File: src/rtl/fc_layer_sched.sv
// Sequencer for the two fully-connected layers: walks every (neuron, input) pair,
// issues SRAM reads, MAC strobes and the aligned quantized-result write.
module fc_layer_sched #(
    parameter int unsigned FC1_IN  = 256,
    parameter int unsigned FC1_OUT = 64,
    parameter int unsigned FC2_OUT = 10,
    parameter int unsigned AW      = 16
) (
    input  logic          clk,
    input  logic          srstn,
    input  logic          start,
    output logic          busy,
    output logic          done,
    output logic          fc_state,
    output logic          rd_en,
    output logic [AW-1:0] act_addr,
    output logic [AW-1:0] wgt_addr,
    output logic          mac_en,
    output logic          mac_first,
    output logic          quant_go,
    output logic          out_we,
    output logic [AW-1:0] out_addr
);

    localparam logic [AW-1:0] FC1_IN_LAST   = AW'(FC1_IN - 1);
    localparam logic [AW-1:0] FC1_OUT_LAST  = AW'(FC1_OUT - 1);
    localparam logic [AW-1:0] FC2_IN_LAST   = AW'(FC1_OUT - 1);
    localparam logic [AW-1:0] FC2_OUT_LAST  = AW'(FC2_OUT - 1);
    localparam logic [AW-1:0] FC2_OUT_BASE  = AW'(FC1_OUT);
    localparam logic [AW-1:0] FC2_LAST_ADDR = AW'(FC1_OUT + FC2_OUT - 1);

    typedef enum logic [2:0] {
        S_IDLE,
        S_FC1,
        S_DRAIN1,
        S_FC2,
        S_DRAIN2,
        S_DONE
    } state_t;

    state_t        state_q, state_d;
    logic [AW-1:0] i_q, i_d;
    logic [AW-1:0] o_q, o_d;
    logic [AW-1:0] wgt_q, wgt_d;

    logic          rd_en_d;
    logic          busy_d;
    logic          done_d;
    logic          fc_state_d;
    logic          last_now;
    logic [AW-1:0] tag_now;

    // Result-pipeline tags: last-input flag and output-buffer address per issued read
    logic          p1_last;
    logic [AW-1:0] p1_tag;
    logic [AW-1:0] p2_tag;

    // Next-state, counter advance and next registered-output values
    always_comb begin
        state_d    = state_q;
        i_d        = i_q;
        o_d        = o_q;
        wgt_d      = wgt_q;
        rd_en_d    = 1'b0;
        busy_d     = 1'b0;
        done_d     = 1'b0;
        fc_state_d = 1'b0;
        last_now   = 1'b0;
        tag_now    = o_q;

        case (state_q)
            S_IDLE: begin
                if (start) begin
                    state_d = S_FC1;
                    i_d     = '0;
                    o_d     = '0;
                    wgt_d   = '0;
                end
            end
            S_FC1: begin
                wgt_d = wgt_q + AW'(1);
                if (i_q == FC1_IN_LAST) begin
                    i_d = '0;
                    if (o_q == FC1_OUT_LAST) begin
                        state_d = S_DRAIN1;
                        o_d     = '0;
                    end else begin
                        o_d = o_q + AW'(1);
                    end
                end else begin
                    i_d = i_q + AW'(1);
                end
            end
            S_DRAIN1: begin
                if (out_we && (out_addr == FC1_OUT_LAST)) begin
                    state_d = S_FC2;
                end
            end
            S_FC2: begin
                // FC2 weights sit directly after FC1's, so the weight pointer just keeps counting
                wgt_d = wgt_q + AW'(1);
                if (i_q == FC2_IN_LAST) begin
                    i_d = '0;
                    if (o_q == FC2_OUT_LAST) begin
                        state_d = S_DRAIN2;
                        o_d     = '0;
                    end else begin
                        o_d = o_q + AW'(1);
                    end
                end else begin
                    i_d = i_q + AW'(1);
                end
            end
            S_DRAIN2: begin
                if (out_we && (out_addr == FC2_LAST_ADDR)) begin
                    state_d = S_DONE;
                end
            end
            S_DONE: begin
                state_d = S_IDLE;
            end
            default: begin
                state_d = S_IDLE;
            end
        endcase

        rd_en_d    = (state_d == S_FC1) || (state_d == S_FC2);
        busy_d     = (state_d != S_IDLE);
        done_d     = (state_d == S_DONE);
        fc_state_d = (state_d == S_FC2) || (state_d == S_DRAIN2) || (state_d == S_DONE);

        // Tags of the read being issued this cycle (counters track rd_en)
        if (state_q == S_FC2) begin
            last_now = (i_q == FC2_IN_LAST);
            tag_now  = o_q + FC2_OUT_BASE;
        end else begin
            last_now = (i_q == FC1_IN_LAST);
            tag_now  = o_q;
        end
    end

    always_ff @(posedge clk) begin
        if (!srstn) begin
            state_q <= S_IDLE;
            i_q     <= '0;
            o_q     <= '0;
            wgt_q   <= '0;
        end else begin
            state_q <= state_d;
            i_q     <= i_d;
            o_q     <= o_d;
            wgt_q   <= wgt_d;
        end
    end

    // Registered outputs and the read -> MAC -> accumulate -> quantize delay pipe
    always_ff @(posedge clk) begin
        if (!srstn) begin
            busy      <= 1'b0;
            done      <= 1'b0;
            fc_state  <= 1'b0;
            rd_en     <= 1'b0;
            act_addr  <= '0;
            wgt_addr  <= '0;
            mac_en    <= 1'b0;
            mac_first <= 1'b0;
            p1_last   <= 1'b0;
            p1_tag    <= '0;
            quant_go  <= 1'b0;
            p2_tag    <= '0;
            out_we    <= 1'b0;
            out_addr  <= '0;
        end else begin
            busy      <= busy_d;
            done      <= done_d;
            fc_state  <= fc_state_d;
            rd_en     <= rd_en_d;
            act_addr  <= rd_en_d ? i_d : '0;
            wgt_addr  <= rd_en_d ? wgt_d : '0;
            mac_en    <= rd_en;
            mac_first <= rd_en && (i_q == '0);
            p1_last   <= rd_en && last_now;
            p1_tag    <= rd_en ? tag_now : '0;
            quant_go  <= p1_last;
            p2_tag    <= p1_tag;
            out_we    <= quant_go;
            out_addr  <= quant_go ? p2_tag : '0;
        end
    end

endmodule
File: config.mk
export PLATFORM = asap7
export DESIGN_NAME = fc_layer_sched
export DESIGN_NICKNAME = d
export VERILOG_FILES = /design/src/rtl/fc_layer_sched.sv
export SDC_FILE = /design/constraint.sdc
export NUM_CORES = 1
export LEC_CHECK = 0
export BUFFER_PORTS_ARGS = -buffer_cell BUFx2_ASAP7_75t_R
export CAP_MARGIN = 20
export CORE_MARGIN = 1
export CORE_UTILIZATION = 40
export CORNER = BC
export CTS_CLUSTER_DIAMETER = 30
export DETAILED_ROUTE_END_ITERATION = 12
export GPL_TIMING_DRIVEN = 0
export PLACE_DENSITY_LB_ADDON = 0.05
export SYNTH_ARGS = -nofsm -noshare
export SYNTH_HDL_FRONTEND = slang
export SYNTH_SLANG_ARGS = --single-unit
File: constraint.sdc
# times in ps, capacitances in fF
create_clock -name clk -period 274 [get_ports clk]
set_input_delay 13.7 -clock clk [delete_from_list [all_inputs] [get_ports clk]]
set_output_delay 13.7 -clock clk [all_outputs]
set_load 2 [all_outputs]
==> reports/results.tsv, run 1 <==
stage	metric	value	unit
place	post-DP HPWL	1190	microns
worst_setup_path	FF-to-FF Start	i_q[2]	
clocking	Clock transition at path regs	15	ps
clocking	clk sinks	140	
yosys	Ys Warns	1	
yosys	Netlist Area Pre-Place	85.0	sq um
worst_setup_path	Slowest-stage cell, CP	DFFHQNx2	
yosys	sequential-to-total area share from yosys stat	48.1	%
worst_setup_path	Critical path buffers and inverters	2	
timing	max_slew headroom	79.9	%
power	worst vdd ir	4990	uV
place	PortBufs	57	
timing	FMAX	3750	MHz
global_routing	GRT Max-Usage Layer	M2	
worst_setup_path	CP max FO	10	
global_routing	M3 GRT Util	13.5	%
place	gpl congestion	0.574	
floorplanning	IO Pins	59	
floorplanning	Core ar.	208	sq um
worst_setup_path	Worst path top cell family by delay	simple AND/OR/NAND/NOR gates	
clocking	Worst-Skew Late Latency	64	ps
routing	Post-Route WL	1600	microns
global_routing	total grt overflow	0	
layout	most frequent cells in the layout	DFFHQNx1 (138), INVx1 (103), BUFx2 (86)	
hold_path	Hold Path Depth	4	
routing	via density per instance	6.55	
layout	commonest non-fill, non-tap cell in the layout	DFFHQNx1	
power	pwr dens	17300	nW/um^2
routing	DR pass1 iterations	4	
yosys	Synth Net Count	656	
routing	Final ANT Viol Nets	0	
timing	Hold Vio Cnt, Final	0	
worst_setup_path	Worst Path Arrival	325	ps
layout	area grow syn2layout	16.9	%
clocking	H-tree levels	4	
routing	DRT iter0 DRCs	209	
yosys	ranking of synthesized cells by area	DFFHQNx1 (48%), NOR2x1 (5.7%), INVx1 (5.3%)	
floorplanning	initial core utilization	40.9	%
clocking	maximum clock path buffer count	2	
hold_path	hold endpoint	out_addr[12]	
global_routing	largest net degree at the start of global routing	17	
global_routing	M4 usage	2.14	%
timing	period utilization	97.3	%
floorplanning	Die X	16.6	microns
floorplanning	area of the die	275	sq um
worst_setup_path	Critical Path Sink Type	flop	
yosys	Netlist cell types	35	
hold_path	Worst Hold Class	primary input to flop	
floorplanning	cell row count	53	
layout	antenna diode count	0	
worst_setup_path	worst-path cell chain	OR5x1, BUFx3, OR2x2, OA21x2, OR4x1, OA21x2, BUFx2, AND2x2	
worst_setup_path	crit-path most repeated cell	OA21x2	
worst_setup_path	Worst Path Class, Setup	flop to flop	
timing	Worst-Margin Slew	64.3	ps
clocking	clock tree from TritonCTS	built	
yosys	mean area per synthesized cell	0.130	sq um
worst_setup_path	max incr delay on CP	52	ps
timing	Clock Skew	5.05	ps
global_routing	vias in the first global route	5289	
worst_setup_path	CP Data Required Time	332	ps
layout	Post-layout nets	733	
routing	Avg WL per Cell	1.88	microns
yosys	Yosys top cell by area	DFFHQNx1	
timing	final slew viol count	0	
yosys	Yosys reg bits	140	
global_routing	first-pass GRT wire length	2540	microns
timing	setup tns final	0	ps
run_status	status	finished clean	
routing	via count	5562	
timing	RSZ-0062 raised after global routing	no	
yosys	Synth top area share	48.1	%
timing	worst hold slack	4.83	ps
routing	DRC Markers	0	
yosys	synthesized instance count	653	
global_routing	M2 usage	17.2	%
clocking	TritonCTS buffer count	17	
hold_path	HP Start	srstn	
power	Leakage	63.0	nW
global_routing	total track usage	7.16	%
worst_setup_path	reg2reg setup slack	7	ps
timing	final setup fails	0	
worst_setup_path	Reg2Reg Depth	8	
flow_run	max cap viols	0	
worst_setup_path	Startpoint Class	flop	
clocking	root buffer cell	BUFx4	
worst_setup_path	reg-to-reg critical path endpoint	wgt_addr[3]	
floorplanning	Die H	16.6	microns
timing	fin crit period	267	ps
layout	share of cells above drive strength 1	33.8	%
worst min-delay path: cells and delay by family:
kind / cells / cell delay (ps)
buf+inv: 2 / 30
simple gates: 2 / 34
state kept, by name (all words and copies together) (netlist names), 3 cells and up:
name and count:
p2_tag 16, act_addr 16, i_q 16, out_addr 16, wgt_q 16, o_q 16
wgt_addr 16, state_q 3, p1_tag 16
cell usage after synthesis, drive strengths merged:
cell type  number
DFFHQN        140
INV           103
NOR2           55
AND2           53
AND3           45
BUF            34
AO21           32
OA21           32
OR3            26
AND4           18
OR2            16
AO32           14
OA211          13
OAI21          13
NAND2          12
OR4            11
OR5            10
AND5            8
NOR3            4
XNOR2           4
AOI21           2
NAND3           2
XOR2            2
AO211           1
AO22            1
AOI211          1
AOI221          1
logic make-up after synthesis:
logic type	Yosys count	synth area share [%]
compound gates	110	13.8
xor+xnor	6	1.13
buf+inv	137	8.36
flops	140	48.1
simple gates	260	28.7
layout make-up:
cell class,count,area [sq um]
Fill cell,1065,109
Sequential cell,140,40.9
Multi-Input combinational cell,376,37.0
Inverter,103,4.51
Timing Repair Buffer,58,4.23
Clock buffer,18,3.81
Clock inverter,14,3.15
Tap cell,106,3.09
Buffer,34,2.62
how the worst max path moves through the flow:
| stage | startpoint | to | slack [ps] | depth (start not counted) |
|---|---|---|---|---|
| 3_3_place_gp | i_q[3] | wgt_addr[1] | 8 | 8 |
| 2_1_floorplan | wgt_q[3] | wgt_addr[15] | 27 | 7 |
| 4_1_cts | i_q[2] | wgt_addr[1] | 6 | 8 |
| 6_report | i_q[2] | wgt_addr[3] | 7 | 8 |
| 3_5_place_dp | i_q[2] | wgt_addr[11] | 8 | 8 |
| 5_1_grt | i_q[2] | wgt_addr[5] | 0.6 | 8 |
per-layer routing:
metal  wire length [microns]  part of all wire (%)
M2                       696                    44
M3                       741                    46
M4                       114                   7.1
M5                        44                   2.8
M6                         0                     0
M7                         0                     0
timing repair:
item                       4_1_cts  5_1_grt
hold endpoints to repair        24        0
setup endpoints to repair        0       21
gates resized for setup          0        4
hold buffers                     1        0
setup buffers                    0        0
metrics by stage:
stage | setup WS [ps] | total power, mW | instance area, sq um | util, % | std cells
global placement | 7.84 | 0.909 | 92.2 | 44.4 | 816
CTS | 5.50 | 1.73 | 99.2 | 47.7 | 849
detailed placement | 7.97 | 0.909 | 92.2 | 44.4 | 816
global route | 0.566 | 1.76 | 99.3 | 47.8 | 849
floorplan | 26.8 | 0.890 | 85.0 | - | 653
finish | 7.31 | 1.72 | 99.3 | 47.8 | 849
where the power goes:
| group | switching, mW | internal, mW |
|---|---|---|
| registers | 0.00464 | 0.779 |
| logic | 0.0619 | 0.0391 |
| clock network | 0.391 | 0.444 |
| total | 0.458 | 1.26 |
No activity file was read; power rests on OpenSTA's default activity.
==> run 2, diff against run 1 <==
--- a/config.mk
+++ b/config.mk
@@ -5,6 +5,7 @@
 export SDC_FILE = /design/constraint.sdc
 export NUM_CORES = 1
 export LEC_CHECK = 0
+export ABC_AREA = 1
 export BUFFER_PORTS_ARGS = -buffer_cell BUFx2_ASAP7_75t_R
 export CAP_MARGIN = 20
 export CORE_MARGIN = 1
==> run 2 against run 1 <==
Net effect: cell count is 13% higher; hold slack worse by 1.7 ps; sequential share of layout area is 4.5 points lower; highest routed layer unchanged.
==> reports/results.tsv, run 2 <==
stage	metric	value	unit
run_status	status	finished clean	
timing	Worst-Margin Slew	70.9	ps
layout	Post-layout nets	832	
yosys	Synth top area share	42.3	%
worst_setup_path	CP Capture Point	o_q[10]	
timing	final setup fails	0	
yosys	dominant synthesized flop cell	DFFHQNx1	
worst_setup_path	Worst Path Class, Setup	flop to flop	
floorplanning	Die H	17.5	microns
timing	RSZ-0062 raised after global routing	no	
worst_setup_path	Stages on worst setup path	10	
floorplanning	IO Pins	59	
yosys	most frequent cells after synthesis	INVx1 (143), DFFHQNx1 (140), NOR2x1 (97), NAND2x1 (73), AND3x1 (43)	
timing	FMAX	3820	MHz
layout	Core Util, Final	46.7	%
timing	Hold Vio Cnt, Final	0	
routing	DRT iter0 DRCs	65	
routing	Final ANT Viol Nets	0	
routing	via count	5633	
worst_setup_path	FF-to-FF Start	i_q[11]	
yosys	Ys Warns	1	
worst_setup_path	CP Data Required Time	323	ps
global_routing	first-pass GRT wire length	2680	microns
worst_setup_path	Critical Path Sink Type	flop	
worst_setup_path	reg2reg setup slack	13	ps
worst_setup_path	reg-to-reg critical path endpoint	o_q[10]	
worst_setup_path	worst-path cell chain	NAND2x1, NOR2x1, NAND2x1, NOR2x1, AOI21x1, NOR2x2, NAND2x2, BUFx4f, NAND2x1, AOI21x1	
power	pwr dens	16200	nW/um^2
worst_setup_path	Reg2Reg Depth	10	
layout	area grow syn2layout	15.6	%
worst_setup_path	Critical path buffers and inverters	1	
timing	Clock Skew	5.05	ps
power	worst vdd ir	5530	uV
worst_setup_path	crit-path most repeated cell	NAND2x1	
clocking	clk sinks	140	
yosys	ys async rst share	0	%
power	Leakage	68.0	nW
floorplanning	cell row count	57	
worst_setup_path	Worst Path Arrival	310	ps
layout	most frequent cells in the layout	INVx1 (143), DFFHQNx1 (139), NOR2x1 (97)	
yosys	count leader, synth	INVx1	
layout	fillers	1188	
routing	via density per instance	5.89	
clocking	clock tree from TritonCTS	built	
worst_setup_path	Worst path top cell family by delay	simple AND/OR/NAND/NOR gates	
worst_setup_path	max incr delay on CP	50	ps
hold_path	Worst Hold Class	primary input to flop	
routing	DRC Markers	0	
power	power after layout	1.80	mW
layout	Final Non-Filler Cells	956	
floorplanning	area of the die	307	sq um
floorplanning	initial core utilization	40.4	%
yosys	ranking of synthesized cells by area	DFFHQNx1 (42%), NOR2x1 (8.8%), NAND2x1 (6.6%)	
timing	final slew viol count	0	
yosys	Yosys reg bits	140	
global_routing	largest net degree at the start of global routing	17	
routing	Post-Route WL	1690	microns
routing	DR pass1 iterations	3	
layout	commonest non-fill, non-tap cell in the layout	INVx1	
yosys	Yosys top cell by area	DFFHQNx1	
global_routing	total grt overflow	0	
place	placed insts	922	
layout	antenna diode count	0	
worst_setup_path	CP max FO	10	
place	gpl congestion	0.548	
timing	max_slew headroom	77.8	%
layout	share of cells above drive strength 1	26.6	%
routing	WL M3	778	microns
timing	setup tns final	0	ps
yosys	Netlist cell types	38	
clocking	maximum clock path buffer count	2	
timing	fin crit period	261	ps
worst_setup_path	CP startpoint	i_q[11]	
yosys	mean area per synthesized cell	0.128	sq um
place	PortBufs	57	
yosys	sequential-to-total area share from yosys stat	42.3	%
place	post-DP HPWL	1290	microns
yosys	Netlist Area Pre-Place	96.4	sq um
flow_run	max cap viols	0	
clocking	Worst-Skew Late Latency	63	ps
worst_setup_path	Startpoint Class	flop	
routing	M4 wire len	95	microns
routing	Avg WL per Cell	1.77	microns
routing	M2 Wirelength	769	microns
timing	period utilization	95.4	%
clocking	H-tree levels	4	
clocking	Clock transition at path regs	14	ps
floorplanning	Die X	17.5	microns
global_routing	total track usage	6.95	%
clocking	TritonCTS buffer count	17	
floorplanning	Core ar.	239	sq um
clocking	root buffer cell	BUFx4	
worst_setup_path	Slowest-stage cell, CP	DFFHQNx1	
global_routing	vias in the first global route	5439	
yosys	synthesized instance count	751	
yosys	Synth Net Count	754	
[run 2: what timing repair did]
action / in CTS / in global routing
hold endpoints to repair: 15 / 0
hold buffers: 2 / 0
setup buffers: 0 / 0
resized for setup: 0 / 1
endpoints found under the setup margin: 0 / 10
[run 2: kinds of logic after synthesis]
kind of cell    synth area share [%]
simple gates                    33.8
buf+inv                         9.59
flops                           42.3
compound gates                  12.0
xor+xnor                        2.33
[run 2: cell type report]
class | instances | area (sq um) | area share (%)
multi-input combinational | 436 | 46.3 | 41.6
sequential | 140 | 40.8 | 36.6
inverter | 150 | 6.66 | 5.98
timing repair buffer | 59 | 4.30 | 3.86
clock buffer | 19 | 4.24 | 3.81
tap | 114 | 3.32 | 2.98
clock inverter | 13 | 3.19 | 2.86
buffer | 25 | 2.58 | 2.31
[run 2: worst reg2reg max path: cells and delay by family (launching register included)]
kind | cells | stage delay [ps]
AND/OR/NAND/NOR | 7 | 137
flip-flops | 1 | 50
buffers and inverters | 1 | 26
AO/OA/AOI/OAI | 2 | 34
[run 2: where the power goes]
group | total (mW) | internal, mW | switching (mW) | leakage (nW)
logic | 0.132 | 0.0418 | 0.0904 | 39.4
registers | 0.790 | 0.781 | 0.00847 | 23.1
clock network | 0.880 | 0.488 | 0.392 | 5.46
total | 1.80 | 1.31 | 0.491 | 68.0
[run 2: how the worst min path moves through the flow]
stage,startpoint,endpoint,slack (ps),depth (start not counted)
6_report,srstn,i_q[10],3,4
4_1_cts,srstn,wgt_q[3],2,4
5_1_grt,srstn,wgt_q[3],2,4
2_1_floorplan,p1_tag[10],p2_tag[10],33,1
3_3_place_gp,p1_tag[7],p2_tag[7],33,1
3_5_place_dp,p1_tag[2],p2_tag[2],33,1
[run 2: routing by layer]
layer,track usage [%],part of all wire (%)
M2,16.4,46
M5,1.97,2.6
M3,13.3,46
M4,2.41,5.6
M6,0,0
M7,0,0
[run 2: through the flow]
stage	worst slack (ps)	area [sq um]	hold WS, ps
after floorplan	42.0	96.4	32.8
after global placement	7.82	104	33.1
after detailed placement	8.85	104	33.1
after CTS	11.7	111	2.03
after global routing	1.31	111	2.50
final	12.5	111	3.12
==> run 3, diff against run 2 <==
--- a/config.mk
+++ b/config.mk
@@ -14,7 +14,7 @@
 export CTS_CLUSTER_DIAMETER = 30
 export DETAILED_ROUTE_END_ITERATION = 12
 export GPL_TIMING_DRIVEN = 0
-export PLACE_DENSITY_LB_ADDON = 0.05
+export SETUP_SLACK_MARGIN = 30.0
 export SYNTH_ARGS = -nofsm -noshare
 export SYNTH_HDL_FRONTEND = slang
 export SYNTH_SLANG_ARGS = --single-unit
==> run 3 against run 2 <==
Net effect: wire length shrank 2.8%; cell count up 3.1%; highest routed layer unchanged; clock skew is 0.28 ps lower; sequential power is essentially flat; sequential share of layout area is 0.66 points lower.
==> reports/results.tsv, run 3 (synthesis results as in run 2) <==
stage	metric	value	unit
run_status	status	finished clean	
flow_run	max cap viols	0	
layout	area grow syn2layout	18.1	%
hold_path	Hold Path Depth	6	
clocking	Worst-Skew Late Latency	63	ps
floorplanning	area of the die	307	sq um
clocking	root buffer cell	BUFx4	
power	pwr dens	16200	nW/um^2
routing	DRC Markers	0	
timing	period utilization	86.7	%
timing	Hold Vio Cnt, Final	0	
worst_setup_path	reg-to-reg critical path endpoint	act_addr[10]	
timing	Clock Skew	4.77	ps
timing	RSZ-0062 raised after global routing	no	
floorplanning	Core ar.	239	sq um
worst_setup_path	reg2reg setup slack	36	ps
global_routing	total track usage	6.71	%
layout	antenna diode count	0	
hold_path	HP Start	start	
global_routing	largest net degree at the start of global routing	17	
hold_path	Worst Hold Class	primary input to flop	
floorplanning	IO Pins	59	
worst_setup_path	Worst Path Class, Setup	flop to flop	
worst_setup_path	FF-to-FF Start	o_q[0]	
clocking	TritonCTS buffer count	17	
routing	via density per instance	5.87	
timing	max_slew headroom	79.5	%
routing	DRT iter0 DRCs	89	
layout	commonest non-fill, non-tap cell in the layout	INVx1	
global_routing	total grt overflow	0	
place	PortBufs	57	
timing	Worst-Margin Slew	65.7	ps
routing	DR pass1 iterations	6	
routing	Final ANT Viol Nets	0	
clocking	maximum clock path buffer count	2	
floorplanning	initial core utilization	40.4	%
clocking	Clock transition at path regs	13	ps
routing	Avg WL per Cell	1.66	microns
routing	Post-Route WL	1640	microns
place	post-DP HPWL	1210	microns
power	Leakage	72.6	nW
clocking	clock tree from TritonCTS	built	
worst_setup_path	CP max FO	10	
clocking	H-tree levels	4	
floorplanning	Die X	17.5	microns
worst_setup_path	Worst Path Arrival	291	ps
worst_setup_path	Startpoint Class	flop	
timing	final setup fails	0	
timing	fin crit period	238	ps
layout	Post-layout nets	862	
worst_setup_path	Critical Path Sink Type	flop	
timing	FMAX	4210	MHz
layout	most frequent cells in the layout	INVx1 (143), DFFHQNx1 (131), NOR2x1 (97)	
layout	share of cells above drive strength 1	30.4	%
power	worst vdd ir	5350	uV
global_routing	vias in the first global route	5480	
floorplanning	Die H	17.5	microns
timing	setup tns final	0	ps
floorplanning	cell row count	57	
timing	final slew viol count	0	
global_routing	first-pass GRT wire length	2610	microns
power	power after layout	1.84	mW
clocking	clk sinks	140	
routing	via count	5785	
worst_setup_path	CP Data Required Time	327	ps
worst_setup_path	Reg2Reg Depth	11	
place	gpl congestion	0.550	
hold_path	hold endpoint	wgt_addr[14]	
## run 3: report_power, final
part	internal (mW)	switching [mW]
combinational	0.0521	0.0931
clock	0.528	0.376
sequential	0.782	0.00789
## run 3: final cells by class
| cell class | instances | area, sq um |
|---|---|---|
| timing repair buffer | 89 | 7.03 |
| clock buffer | 20 | 4.68 |
| inverter | 150 | 6.66 |
| sequential | 140 | 41.0 |
| clock inverter | 12 | 1.98 |
| multi-input combinational | 436 | 46.6 |
| fill | 1188 | 125 |
| buffer | 25 | 2.61 |
| tap | 114 | 3.32 |
## run 3: worst max-delay path by stage
| stage | start | end | slack, ps | depth (start not counted) |
|---|---|---|---|---|
| floorplan | i_q[0] | o_q[13] | 42 | 10 |
| CTS | state_q[0] | o_q[10] | 35 | 10 |
| finish | o_q[0] | act_addr[10] | 36 | 11 |
| global route | o_q[0] | act_addr[9] | 27 | 11 |
| global placement | o_q[0] | act_addr[11] | 7 | 11 |
| detailed placement | o_q[0] | act_addr[11] | 8 | 11 |
## run 3: critical path: stages (launching register included)
cell	delay (ps)
DFFHQNx2	50
NOR2x2	16
NAND2x1	14
INVx1	14
NAND2x2	17
OAI21x1	12
NAND2x1	11
NOR2x1	14
AOI21x1	19
BUFx3	17
BUFx2	21
AND2x2	18
## run 3: per-layer routing
metal	track usage (%)	wire length, microns	share of wire (%)	vias to the layer above
M7	0	0	0	-
M6	0	0	0	0
M5	1.98	35	2.1	0
M4	2.12	105	6.4	44
M3	12.6	763	46	195
M2	16.3	736	45	3030
M1	-	-	-	2516
## run 3: metrics by stage
stage               setup slack (ps)  hold slack [ps]  cell area, sq um  std cells  util [%]
global route                    27.4             13.2               114        986      47.7
detailed placement              8.08             33.1               104        922      43.6
finish                          36.4             13.0               114        986      47.7
CTS                             34.7             2.47               112        964      46.8
floorplan                       42.0             32.8              96.4        751         -
global placement                6.89             33.0               104        922      43.6
## run 3: what timing repair did
item | CTS | global route
setup buffers | 8 | 21
setup endpoints to repair | 30 | 20
pin swaps | 4 | 6
resized for setup | 6 | 8
hold endpoints to repair | 19 | 2
hold buffers | 2 | 1
